<file path="src/rtl/alu_cmd_seq.sv">
// Valid/ready command sequencer for the 8-bit combinational ALU: registers operands,
// waits SETTLE_CYCLES, captures Z/Cout into a response register and optional accumulator.
module alu_cmd_seq #(
    parameter int unsigned SETTLE_CYCLES = 1,
    parameter logic [7:0]  ACC_RESET     = 8'h00
) (
    input  logic       clk,
    input  logic       rst_n,
    input  logic       cmd_valid,
    output logic       cmd_ready,
    input  logic [4:0] cmd_op,
    input  logic [7:0] cmd_a,
    input  logic [7:0] cmd_b,
    input  logic       cmd_use_acc,
    input  logic       cmd_wb,
    output logic       rsp_valid,
    input  logic       rsp_ready,
    output logic [7:0] rsp_z,
    output logic       rsp_cout,
    output logic       rsp_err,
    output logic [7:0] alu_a,
    output logic [7:0] alu_b,
    output logic [4:0] alu_sel,
    input  logic [7:0] alu_z,
    input  logic       alu_cout,
    output logic [7:0] acc
);

    typedef enum logic [1:0] {StIdle, StSettle, StResp} state_e;

    localparam logic [4:0] OpA     = 5'h00;
    localparam logic [4:0] OpB     = 5'h01;
    localparam logic [4:0] OpMax   = 5'h08;
    localparam logic [3:0] CntInit = 4'(SETTLE_CYCLES - 1);

    state_e     state_q, state_d;
    logic [3:0] cnt_q, cnt_d;
    logic [7:0] alu_a_q, alu_a_d;
    logic [7:0] alu_b_q, alu_b_d;
    logic [4:0] alu_sel_q, alu_sel_d;
    logic       wb_q, wb_d;
    logic       err_q, err_d;
    logic       rsp_valid_q, rsp_valid_d;
    logic [7:0] rsp_z_q, rsp_z_d;
    logic       rsp_cout_q, rsp_cout_d;
    logic       rsp_err_q, rsp_err_d;
    logic [7:0] acc_q, acc_d;
    logic       cmd_illegal;
    logic       cout_masked;

    assign cmd_illegal = (cmd_op > OpMax);
    // Illegal ops were mapped to sel 00 at accept, so the sel test also covers them.
    assign cout_masked = err_q || (alu_sel_q == OpA) || (alu_sel_q == OpB);

    always_comb begin
        state_d     = state_q;
        cnt_d       = cnt_q;
        alu_a_d     = alu_a_q;
        alu_b_d     = alu_b_q;
        alu_sel_d   = alu_sel_q;
        wb_d        = wb_q;
        err_d       = err_q;
        rsp_valid_d = rsp_valid_q;
        rsp_z_d     = rsp_z_q;
        rsp_cout_d  = rsp_cout_q;
        rsp_err_d   = rsp_err_q;
        acc_d       = acc_q;
        unique case (state_q)
            StIdle: begin
                if (cmd_valid) begin
                    alu_a_d   = cmd_use_acc ? acc_q : cmd_a;
                    alu_b_d   = cmd_b;
                    alu_sel_d = cmd_illegal ? 5'h00 : cmd_op;
                    wb_d      = cmd_wb;
                    err_d     = cmd_illegal;
                    cnt_d     = CntInit;
                    state_d   = StSettle;
                end
            end
            StSettle: begin
                if (cnt_q != 4'd0) begin
                    cnt_d = cnt_q - 4'd1;
                end else begin
                    rsp_z_d     = err_q ? 8'h00 : alu_z;
                    rsp_cout_d  = cout_masked ? 1'b0 : alu_cout;
                    rsp_err_d   = err_q;
                    rsp_valid_d = 1'b1;
                    if (wb_q && !err_q) acc_d = alu_z;
                    state_d = StResp;
                end
            end
            StResp: begin
                if (rsp_ready) begin
                    rsp_valid_d = 1'b0;
                    state_d     = StIdle;
                end
            end
            default: state_d = StIdle;
        endcase
    end

    always_ff @(posedge clk or negedge rst_n) begin
        if (!rst_n) begin
            state_q     <= StIdle;
            cnt_q       <= 4'd0;
            alu_a_q     <= 8'h00;
            alu_b_q     <= 8'h00;
            alu_sel_q   <= 5'h00;
            wb_q        <= 1'b0;
            err_q       <= 1'b0;
            rsp_valid_q <= 1'b0;
            rsp_z_q     <= 8'h00;
            rsp_cout_q  <= 1'b0;
            rsp_err_q   <= 1'b0;
            acc_q       <= ACC_RESET;
        end else begin
            state_q     <= state_d;
            cnt_q       <= cnt_d;
            alu_a_q     <= alu_a_d;
            alu_b_q     <= alu_b_d;
            alu_sel_q   <= alu_sel_d;
            wb_q        <= wb_d;
            err_q       <= err_d;
            rsp_valid_q <= rsp_valid_d;
            rsp_z_q     <= rsp_z_d;
            rsp_cout_q  <= rsp_cout_d;
            rsp_err_q   <= rsp_err_d;
            acc_q       <= acc_d;
        end
    end

    // Held low during reset even though the state register already reads IDLE.
    assign cmd_ready = rst_n && (state_q == StIdle);
    assign rsp_valid = rsp_valid_q;
    assign rsp_z     = rsp_z_q;
    assign rsp_cout  = rsp_cout_q;
    assign rsp_err   = rsp_err_q;
    assign alu_a     = alu_a_q;
    assign alu_b     = alu_b_q;
    assign alu_sel   = alu_sel_q;
    assign acc       = acc_q;

endmodule

</file>
<file path="config.mk">
export PLATFORM = ihp-sg13g2
export DESIGN_NAME = alu_cmd_seq
export DESIGN_NICKNAME = d
export VERILOG_FILES = /design/src/rtl/alu_cmd_seq.sv
export SDC_FILE = /design/constraint.sdc
export NUM_CORES = 1
export LEC_CHECK = 0
export ABC_AREA = 1
export ABC_CLOCK_PERIOD_IN_PS = 1100
export BUFFER_PORTS_ARGS = -buffer_cell sg13g2_buf_2
export CORE_AREA = 20 20 140 96
export CTS_CLUSTER_SIZE = 8
export DETAILED_ROUTE_END_ITERATION = 8
export DIE_AREA = 0 0 160 116
export PLACE_DENSITY = 0.79
export SYNTH_ARGS = -nofsm -noshare
export SYNTH_HDL_FRONTEND = slang
export SYNTH_SLANG_ARGS = --single-unit
</file>
<file path="constraint.sdc">
create_clock -name clk -period 1.1 [get_ports clk]
set_clock_uncertainty 0.2 [all_clocks]
set_input_delay 0.22 -clock clk [delete_from_list [all_inputs] [get_ports clk]]
set_output_delay 0.22 -clock clk [all_outputs]
set_load 0.01 [all_outputs]
</file>
Word level (Yosys, flattened, before mapping)
Index checks and enable logic that the tools add are counted.
{ "word_totals": {"register_bits": 48, "in_bits": 36, "output_inout_bits": 41, "elab_cells": 52} }
{ "classes": {"addsub": 1, "order_cmp": 1, "eq_ne": 7, "n_mux": 14, "n_bitwise": 1, "reduce_logical": 16} }
{ "ops": {"columns": ["operator", "n"], "rows": [
  ["two-way mux 8 bit", 2],
  ["AND reduction 3 bit", 4],
  ["two-way mux 4 bit", 2],
  ["inequality test 2 bit (second input constant)", 4],
  ["one-hot mux 4 bit (2 select lines)", 1],
  ["two-way mux 2 bit", 3],
  ["one-hot mux 2 bit (3 select lines)", 1],
  ["== test 5 x 1 -> 1 bit (second input constant)", 1],
  ["> comparator 5 x 4 -> 1 bit (second input constant)", 1],
  ["zero test 5 bit", 1],
  ["two-way mux 5 bit", 1],
  ["AND reduction 2 bit", 2],
  ["nonzero test 2 bit", 2],
  ["nonzero test 4 bit", 1],
  ["subtractor 4 x 1 -> 4 bit (second input constant)", 1],
  ["two-way mux 1 bit", 3],
  ["== test 2 x 1 -> 1 bit (second input constant)", 1],
  ["== test 2 bit (second input constant)", 1],
  ["logical AND 1 bit", 2],
  ["zero test 2 bit", 1],
  ["logical OR 1 bit", 2],
  ["one-hot mux 1 bit (2 select lines)", 1],
  ["zero test 1 bit", 1],
  ["NOT 1 bit", 1]
]} }

Longest topological paths before layout
Gate-level depths: netlist (run 1).
{ "logic_depth": {"word_depth": 4, "depth_mapped": 7} }

Worst setup path before layout (run 1)
OpenSTA, ideal clock, no wires.
{ "synth_timing": {"kind": "register to register", "start": "reg cnt_q[0]", "end": "reg acc_q[6] (netlist: acc[6])", "arrival_ns": 0.808, "t_required_ns": 0.782, "setup_slack_ns": -0.026, "stages_incl_launch_ff": 7, "path_buffers": 1, "synth_period_minus_slack_ns": 1.126, "path_cell_list": "dfrbpq_1 -> nor2_2 -> nand3_1 -> nor2_2 -> buf_8 -> nand3_1 -> nand2_1"} }
{ "synth_between": {"elab_chain_len": 3} }
{ "synth_rtl": {"columns": ["item", "line", "source"], "rows": [
  ["start, declared", "37", "logic [3:0] cnt_q, cnt_d;"],
  ["start signal, assigned", "118", "cnt_q <= cnt_d;"],
  ["nonzero test 4 bit", "81", "if (cnt_q != 4'd0) begin"],
  ["NOT 1 bit (no source line)", null, null],
  ["AND reduction 3 bit (no source line)", null, null],
  ["end signal, assigned", "115", "acc_q <= ACC_RESET;"],
  ["end signal, assigned", "128", "acc_q <= acc_d;"],
  ["end, declared", "47", "logic [7:0] acc_q, acc_d;"]
]} }
No other way between the ends.
A chain may end at the register's enable or synchronous reset.

Worst setup path after layout (run 1)
{ "layout_timing": {"start": "reg cnt_q[0]", "end": "reg acc_q[0] (netlist: acc[0])"} }
Same word-level chain as after synthesis.

==> impl_results.md, run 1 <==
- RSZ-0062 raised after global routing: yes
- Syn Inst Count: around 230
- Antenna-violating nets left: 0
- CTS Sinks: between 40 and 50
- Syn-to-layout area delta: 42.4%
- Fin cells: ~370
- Placed cell count: around 330
- H-tree depth: 3
- XOR/XNOR Fraction of Synth Area: 0.00373
- Hold Path Class: input pin to register
- Crit end category: register
- IO Port Bufs: 75
- CTS tree: built
- Peak supply drop: about 11000 uV
- DP Wirelength: 6710 um
- Most common cell after layout, fill and taps aside: buf_2
- Worst Max-Slew Pin Slew: around 0.19 ns
- Via count: 1953
- Metal2 wire length: around 4700 um
- Clock power frac: 0.107
- WL Metal3: around 4300 um
- Num ports: between 70 and 80
- Min Hold Slack: 0.0229 ns
- Main combinational cell family by area after synthesis: simple AND/OR/NAND/NOR gates
- Commonest non-fill, non-tap cells in the layout: buf_2, dfrbpq_1, buf_1, nand2_1, o21ai_1
- N_diodes: 0
- Drt pass-1 iters: 4
- Initial antenna violation count: 0
- Overall power after layout: between 6 and 7 mW
- Metal4 WL: around 81 um
- Drt wl/cell: approximately 25 um
- Crit path kind: register to register
- Starting Density: 0.453
- Drt drc: 0
- Root buffer cell: buf_4
- Int Power: 4.92 mW
- Fin crit share: 1.04
- Die Ht: 116 um
- All-Layer GR Usage: 0.0650
- Final Critical Period: around 1.1 ns
- Ys Warns: 1
- Tap Cells: 0
- Metal3 global-route usage: 0.120
- Number of global-route vias before repair: 2148
- Fin. Hold Viols: 0
- Slew headroom: 0.924
- Fmax: between 800 and 900 MHz
- Simple-gate share of the synthesized area: 0.215
- #FFs+latches synth: 47
- Row cnt: 19
- Mux cell area share after synthesis: 0.0373
- Grt peak-use layer: Metal2
- Placeable core area: about 8600 um^2
- Power Dens Cells: between 1000 and 1500 nW/um^2
- Fillers: roughly 420
- Max Cap Viol: 0
- Fraction of layout cells with a size suffix above 1: 0.352
- Syn Nets: about 260
- Distinct cells, synth: 23
- Gr ovfl total: 0
- Largest area contributor in the netlist: dfrbpq_1
- Final setup margin: -0.0408 ns
- Seq pwr share: 0.533
- Routed wire length: between 9000 and 10000 um
- Worst-path maximum fanout: 6
- Worst Path Arrival: around 1.1 ns
- Die Area: 18600 um^2
- TritonCTS Buffers: 9
- Leakage: around 230 nW
- GRT Metal4 Usage: 0
- Status: complete, but fails checks
- First-pass GRT wire length: 13600 um
- Clk Latency, worst-skew pair: 0.23 ns
- Violated checks: negative setup slack
- Sw frac: 0.271
- Worst-path clk slew: approximately 0.05 ns
- Final setup viols: 13
- Final core utilization: 0.646
- Max Buffers Root-to-Sink: 2
- Sw Pwr: 1.83 mW
- Final estimated routing congestion in global placement: ~0.55
- CP Launch Type: register
- Max-fanout violation count: 0
- Top-area cell type share of the netlist area: 0.592
- Largest net degree at the start of global routing: 9
- Nets: 398
- Logic gate share of total power: 0.360
- Max Slew Vio Count: 0
- WP data required: a little over 1 ns
- Register area share after synthesis: 0.592
- Die W: approximately 160 um
- Vias per Instance: between 5 and 6
- Total negative setup slack: -0.213 ns
- DR iter-0 viols: 65
- Post-Syn Area: slightly below 4000 um^2
- GR Util Metal2: 0.143
- Compound-Gate Fraction of Synth Area: 0.0826
- Syn Area/Cell: 17.2 um^2
- Top cells by area, synth: dfrbpq_1, nand2_1, o21ai_1
==> Yosys cell counts <==
library cell and number:
nor2b_1 9, mux2_1 8, o21ai_1 22, nand3_1 20, tielo 1, xor2_1 1, nor2_2 3, buf_2 4
buf_4 1, buf_8 3, inv_1 21, nand2_1 39, nor3_1 2, nand3b_1 1, inv_2 2, nand2_2 1
a21o_1 1, nor2_1 15, nand4_1 3, a21oi_1 12, buf_1 2, dfrbpq_1 47, nand2b_1 8
==> area by class of cell <==
class                      instances  area [um^2]  area share
sequential                        47         2310       0.417
multi-input combinational        145         1380       0.249
timing repair buffer             135         1540       0.277
clock buffer                      14          167      0.0301
inverter                          23          134      0.0242
clock inverter                     1         5.44    0.000982
tie                                1         7.26     0.00131
==> power groups by stage <==
stage	registers, mW	logic, mW	clock network (mW)
final	3.59	2.43	0.725
after global routing	3.65	2.66	0.801
after CTS	3.60	2.03	0.742
after detailed placement	3.61	1.95	0
after global placement	3.61	1.91	0
after floorplan	3.69	0.983	0
==> worst paths after layout <==
kind,startpoint,slack [ns],end,cells past startpoint
worst min-delay path,cmd_a[3],0.02,alu_a[3],3
worst max-delay path,cnt_q[0],-0.04,acc[0],7
worst min register to register,alu_sel[0],0.10,alu_sel[0],2
min in group asynchronous,rst_n,0.06,cnt_q[3],2
max in group asynchronous,rst_n,0.39,rsp_z[6],3
worst max register to register,cnt_q[0],-0.04,acc[0],7
==> cells by family (layout without fill, tap and decap cells) <==
kind of cell	after synthesis	after routing
buffers and inverters	33	173
muxes	8	8
and+or+nand+nor	101	101
other	1	1
AOI/OAI and AO/OA	35	35
xor gates and xnor gates	1	1
DFF	47	47
==> registers in the layout, indices dropped and copies added (netlist names) <==
register,count
alu_b,8
cnt_q,4
rsp_cout,1
acc,8
rsp_err,1
rsp_z,8
alu_a,8
state_q,2
rsp_valid,1
alu_sel,4
err_q,1
wb_q,1
==> timing repair <==
action | 4_1_cts | 5_1_grt
hold endpoints to repair | 19 | 0
pin swaps | 1 | 15
setup buffers | 0 | 8
hold buffers | 19 | 0
endpoints found under the setup margin | 17 | 40
gates resized for setup | 7 | 30
==> worst max-delay path, cell delays in order (launching register included) <==
cell,delay (ns)
dfrbpq_2,0.20
nor2_2,0.07
nand3_1,0.13
nor2_2,0.10
buf_8,0.11
buf_8,0.08
nand3_1,0.08
nand2_1,0.05
==> routing by layer <==
metal / vias up / share of wire
Metal2: 888 / 0.51
Metal4: 0 / 0.0089
Metal5: - / 0
Metal1: 1047 / -
Metal3: 18 / 0.48
==> through the flow <==
step           setup WS (ns)  instance area (um^2)
4_1_cts              -0.0375                  5280
3_5_place_dp         -0.0262                  4770
6_report             -0.0408                  5540
5_1_grt              -0.0890                  5540
2_1_floorplan        0.00643                  3890
3_3_place_gp         0.00966                  4770
Power figures use the tool's default switching activity.
==> run 2, diff against run 1 <==
--- a/config.mk
+++ b/config.mk
@@ -7,7 +7,7 @@
 export LEC_CHECK = 0
 export ABC_AREA = 1
 export ABC_CLOCK_PERIOD_IN_PS = 1100
-export BUFFER_PORTS_ARGS = -buffer_cell sg13g2_buf_2
+export BUFFER_PORTS_ARGS = -buffer_cell sg13g2_buf_4
 export CORE_AREA = 20 20 140 96
 export CTS_CLUSTER_SIZE = 8
 export DETAILED_ROUTE_END_ITERATION = 8
==> run 2 against run 1 <==
  * The run still ends with negative setup slack unresolved
  * Power is 6.9% higher
  * Combinational power is 17% higher
  * Cell count is 4.6% higher
  * Clock power is 3% higher
  * First-iteration DRC count is 77% higher
  * Via count is 4.5% higher
  * Flip-flop and latch count stayed put
  * Largest power group unchanged
==> impl_results.md, run 2 (synthesized netlist as in run 1, its figures left out) <==
- Row cnt: 19
- Hold Crit Start: alu_z[4]
- H-tree depth: 3
- Final core utilization: 0.710
- Via count: slightly above 2000
- Die W: roughly 160 um
- Worst Path Arrival: ~1.1 ns
- Final Critical Period: about 1.2 ns
- Drt pass-1 iters: 4
- Worst Max-Slew Pin Slew: between 0.2 and 0.25 ns
- Max Cap Viol: 0
- Leakage: around 210 nW
- WP data required: around 1.0 ns
- Fin cells: 383
- Fmax: about 850 MHz
- N_diodes: 0
- CTS Sinks: 47
- Max Slew Vio Count: 0
- Reg-to-reg setup timing slack: -0.08 ns
- Crit end category: register
- Violated checks: negative setup slack
- Vias per Instance: 5.33
- Power Dens Cells: around 1200 nW/um^2
- Reg2Reg Capture Point: acc[5]
- Fillers: 377
- CTS tree: built
- Max-fanout violation count: 0
- DP Area: between 5000 and 6000 um^2
- Placeable core area: about 8600 um^2
- Number of global-route vias before repair: ~2100
- Crit path capture: acc[5]
- Root buffer cell: buf_4
- Placed cell count: roughly 330
- Int Power: 5.28 mW
- Crit path kind: register to register
- Final estimated routing congestion in global placement: about 0.54
- RSZ-0062 raised after global routing: yes
- Most common cell after layout, fill and taps aside: buf_4
- Die Area: around 19000 um^2
- Fin. Hold Viols: 0
- Hold Path Class: input pin to register
- Gr ovfl total: 0
- Sw Pwr: 1.93 mW
- Overall power after layout: 7.21 mW
- Multi-input gate area: 1380 um^2
- Cell count of the worst reg-to-reg path: 7
- Pre-CTS WS: -0.106 ns
- Final setup margin: -0.0753 ns
- Register area: ~2300 um^2
- Peak supply drop: 17700 uV
- Largest net degree at the start of global routing: 9
- Clk Latency, worst-skew pair: between 0.2 and 0.25 ns
- Slew headroom: 0.916
- Fraction of layout cells with a size suffix above 1: 0.342
- DR iter-0 viols: between 100 and 150
- Drt drc: 0
- TritonCTS Buffers: 9
- Post-route cell area: between 6000 and 7000 um^2
- Final setup viols: 10
- Commonest non-fill, non-tap cells in the layout: buf_4, dfrbpq_1, buf_1, nand2_1, o21ai_1
- Max stage delay on crit path: about 0.2 ns
- Max Buffers Root-to-Sink: 2
- Worst-path clk slew: 0.05 ns
- CP Launch Type: register
- Clock power frac: 0.103
- Reg2Reg Launch Point: cnt_q[1]
- Num ports: 77
- Antenna-violating nets left: 0
- Slowest-stage cell, CP: dfrbpq_2
- Tap Cells: 0
- Seq pwr share: 0.504
- Syn-to-layout area delta: 56.6%
- Logic gate share of total power: 0.393
- Starting Density: 0.453
- IO Port Bufs: 75
- All-Layer GR Usage: 0.0685
- Routed wire length: around 9800 um
- Initial antenna violation count: 0
- Status: complete, but fails checks
- Worst-path maximum fanout: 7
- Drt wl/cell: 25.5 um
- Die Ht: approximately 120 um
- CP Cell Sequence: nor2_2 -> nand3_1 -> nor2_2 -> buf_8 -> buf_8 -> nand3_1 -> nand2_1
- Hold Path Stages: 4
- Fin crit share: 1.07
- CP Launch Point: cnt_q[1]
- Nets: just over 400
- DP Wirelength: slightly above 7000 um
- First-pass GRT wire length: roughly 14000 um
- Sw frac: 0.268
==> run 2: final cells by class <==
cell class              count  share of cell area
flip-flops and latches     47               0.379
repair buffers            151               0.342
multi-input cells         145               0.226
clock buffers              15              0.0286
inverters                  23              0.0220
tie cells                   1             0.00119
clock inverters             1            0.000893
==> run 2: through the flow <==
stage / hold WS [ns] / TNS [ns]
global route: 0.0282 / -1.17
detailed placement: 0.0930 / -1.03
finish: 0.0393 / -0.226
floorplan: 0.0808 / 0
global placement: 0.0820 / 0
CTS: 0.0105 / -0.0443
==> run 2: metal layers <==
layer / up-vias / track usage / wire (um)
Metal1: 1080 / - / -
Metal2: 913 / 0.161 / 5010
Metal3: 47 / 0.117 / 4390
Metal4: 0 / 0 / 343
Metal5: - / 0 / 0
==> run 2: critical path, delay by kind of cell, from the launching register on <==
kind	cells	cell delay [ns]
buf+inv	2	0.19
flops	1	0.20
simple gates	5	0.48
==> run 2: what timing repair did <==
action,in CTS,in global routing
pin swaps,3,12
endpoints found under the setup margin,20,26
setup buffers,3,10
gates resized for setup,9,33
hold endpoints to repair,21,0
hold buffers,20,0
==> run 2: how the worst min path moves through the flow <==
stage	to	slack (ns)
finish	rsp_z[4]	0.04
global route	rsp_z[4]	0.03
CTS	rsp_z[5]	0.01
detailed placement	rsp_cout	0.09
global placement	rsp_cout	0.08
floorplan	cnt_q[3]	0.08
==> run 2: power by group through the flow <==
stage / sequential, mW / clock (mW) / combinational [mW]
3_5_place_dp: 3.64 / 0 / 2.29
3_3_place_gp: 3.63 / 0 / 2.24
2_1_floorplan: 3.69 / 0 / 0.983
5_1_grt: 3.69 / 0.809 / 3.08
4_1_cts: 3.63 / 0.758 / 2.45
6_report: 3.63 / 0.744 / 2.84
==> run 3, diff against run 2 <==
--- a/config.mk
+++ b/config.mk
@@ -8,10 +8,12 @@
 export ABC_AREA = 1
 export ABC_CLOCK_PERIOD_IN_PS = 1100
 export BUFFER_PORTS_ARGS = -buffer_cell sg13g2_buf_4
-export CORE_AREA = 20 20 140 96
+export CELL_PAD_IN_SITES_DETAIL_PLACEMENT = 1
+export CELL_PAD_IN_SITES_GLOBAL_PLACEMENT = 1
+export CORE_AREA = 20 20 156 105
 export CTS_CLUSTER_SIZE = 8
 export DETAILED_ROUTE_END_ITERATION = 8
-export DIE_AREA = 0 0 160 116
+export DIE_AREA = 0 0 176 125
 export PLACE_DENSITY = 0.79
 export SYNTH_ARGS = -nofsm -noshare
 export SYNTH_HDL_FRONTEND = slang
==> run 3 against run 2 <==
  * The flow still finishes with violations (negative setup slack)
  * Critical path type is now register to output port
  * Cell area fell by 1.7%
  * Die area increased by 19%
  * Non-clock buffer count decreased by 17
  * Highest routed layer unchanged
==> impl_results.md, run 3 (synthesized netlist as in run 1, its figures left out) <==
- Status: complete, but fails checks
- Violated checks: negative setup slack
- Syn-to-layout area delta: 54.0%
- TritonCTS Buffers: 9
- CP delay by family, top: flip-flops
- Commonest non-fill, non-tap cells in the layout: buf_4, dfrbpq_1, nand2_1, o21ai_1, buf_1
- Die Ht: approximately 130 um
- Final Critical Period: roughly 1.2 ns
- Drt pass-1 iters: 4
- Die W: roughly 180 um
- Starting Density: 0.361
- Max Slew Vio Count: 0
- Register area: between 2000 and 2500 um^2
- Final setup viols: 24
- CTS tree: built
- Fraction of layout cells with a size suffix above 1: 0.375
- Number of global-route vias before repair: 2187
- Max stage delay on crit path: 0.20 ns
- Total negative setup slack: -0.648 ns
- Max Buffers Root-to-Sink: 2
- Post-route cell area: about 6000 um^2
- Initial antenna violation count: 0
- All-Layer GR Usage: 0.0636
- Crit path kind: register to output port
- Power Dens Cells: roughly 1200 nW/um^2
- WP data required: 0.68 ns
- Placeable core area: between 10000 and 15000 um^2
- Largest net degree at the start of global routing: 9
- Nets: a little under 400
- Die Area: about 22000 um^2
- N_diodes: 0
- Num ports: 77
- Multi-input gate area: 1380 um^2
- Worst path depth: 4
- First-pass GRT wire length: ~15000 um
- DP Area: between 5000 and 6000 um^2
- Hold Path Stages: 3
- Peak supply drop: between 10000 and 15000 uV
- Worst Path Arrival: 0.77 ns
- Antenna-violating nets left: 0
- DR iter-0 viols: 64
- CTS Sinks: 47
- IO Port Bufs: 75
- RSZ-0062 raised after global routing: yes
- Metal4 WL: about 48 um
- Worst-path clk slew: approximately 0.050 ns
- CP Launch Type: register
- Max Cap Viol: 0
- Tap Cells: 0
- Worst Max-Slew Pin Slew: around 0.17 ns
- Routed wire length: between 10000 and 15000 um
- H-tree depth: 3
- Vias per Instance: around 5.4
- Crit end category: output port
- Fillers: roughly 720
- Slowest-stage cell, CP: dfrbpq_2
- DP Wirelength: about 8000 um
- Via count: about 2000
- Slew headroom: 0.934
- Max-fanout violation count: 0
- Cell count of the worst reg-to-reg path: 7
- Clk Latency, worst-skew pair: 0.23 ns
- Row cnt: 21
- Leakage: roughly 310 nW
- Drt drc: 0
- Buffers & Inverters on Critical Path: 2
- Fmax: roughly 840 MHz
- CP Cell Sequence: nor2_2 -> inv_1 -> nor2b_1 -> buf_4
- Worst-path maximum fanout: 3
- Fin crit share: 1.08
- Metal2 wire length: approximately 5700 um
- Final estimated routing congestion in global placement: approximately 0.52
- Fin. Hold Viols: 0
- Hold Path Class: input pin to register
- Root buffer cell: buf_4
- Drt wl/cell: approximately 29 um
- Final setup margin: -0.0925 ns
- Most common cell after layout, fill and taps aside: buf_4
- Gr ovfl total: 0
- WL Metal3: 4690 um
[run 3: cell types whose count changed in the layout (fill, tap and decap cells not counted), moves of 2 or more]
cell,change
buf_1,-20
buf_8,+3
buf_2,+2
nand2_2,+3
nand2_1,-3
dlygate4sd3_1,-2
[run 3: layout make-up]
class,count,area share
clock inverter,1,0.000909
sequential,47,0.386
tie,1,0.00121
multi-input combinational,145,0.230
timing repair buffer,134,0.332
clock buffer,14,0.0279
inverter,23,0.0227
[run 3: routing by layer]
| metal | up-vias | share of wire | GRT usage |
|---|---|---|---|
| Metal5 | - | 0 | 0 |
| Metal4 | 0 | 0.0046 | 0 |
| Metal3 | 12 | 0.45 | 0.106 |
| Metal2 | 924 | 0.55 | 0.154 |
| Metal1 | 1044 | - | - |
[run 3: path summary, 6_finish.rpt]
path / slack, ns / endpoint / start
max in group asynchronous: 0.24 / rsp_z[6] / rst_n
setup / recovery: -0.09 / cmd_ready / state_q[0]
min in group asynchronous: 0.08 / alu_a[1] / rst_n
hold / removal: 0.02 / alu_a[3] / cmd_a[3]
setup reg to reg: -0.07 / acc[6] / cnt_q[1]
hold reg to reg: 0.10 / rsp_z[5] / rsp_z[5]
[run 3: what timing repair did]
action | 4_1_cts | 5_1_grt
endpoints found under the setup margin | 18 | 38
resized for setup | 11 | 30
setup buffers | 6 | 3
pin swaps | 2 | 6
hold endpoints to repair | 16 | 3
hold buffers | 16 | 2
[run 3: report_power, final]
group	total, mW	internal, mW	switching [mW]
Sequential	3.63	3.31	0.324
Combinational	2.81	1.58	1.23
Clock	0.757	0.355	0.402
Total	7.20	5.25	1.95
[run 3: stage by stage]
| step | setup slack (ns) | cells | util | power, mW | hold slack (ns) |
|---|---|---|---|---|---|
| CTS | -0.0405 | 361 | 0.532 | 6.92 | 0.00174 |
| global placement | 0.0256 | 324 | 0.482 | 5.88 | 0.0842 |
| finish | -0.0925 | 365 | 0.555 | 7.20 | 0.0200 |
| floorplan | 0.00643 | 226 | - | 4.68 | 0.0808 |
| global route | -0.159 | 365 | 0.555 | 7.58 | 0.0196 |
| detailed placement | -0.0379 | 324 | 0.482 | 5.98 | 0.0945 |
[run 3: worst register-to-register path: cells and delay by family (launching register included)]
| kind | cells | stage delay, ns |
|---|---|---|
| simple gates | 5 | 0.47 |
| flops | 1 | 0.20 |
| buf+inv | 2 | 0.19 |
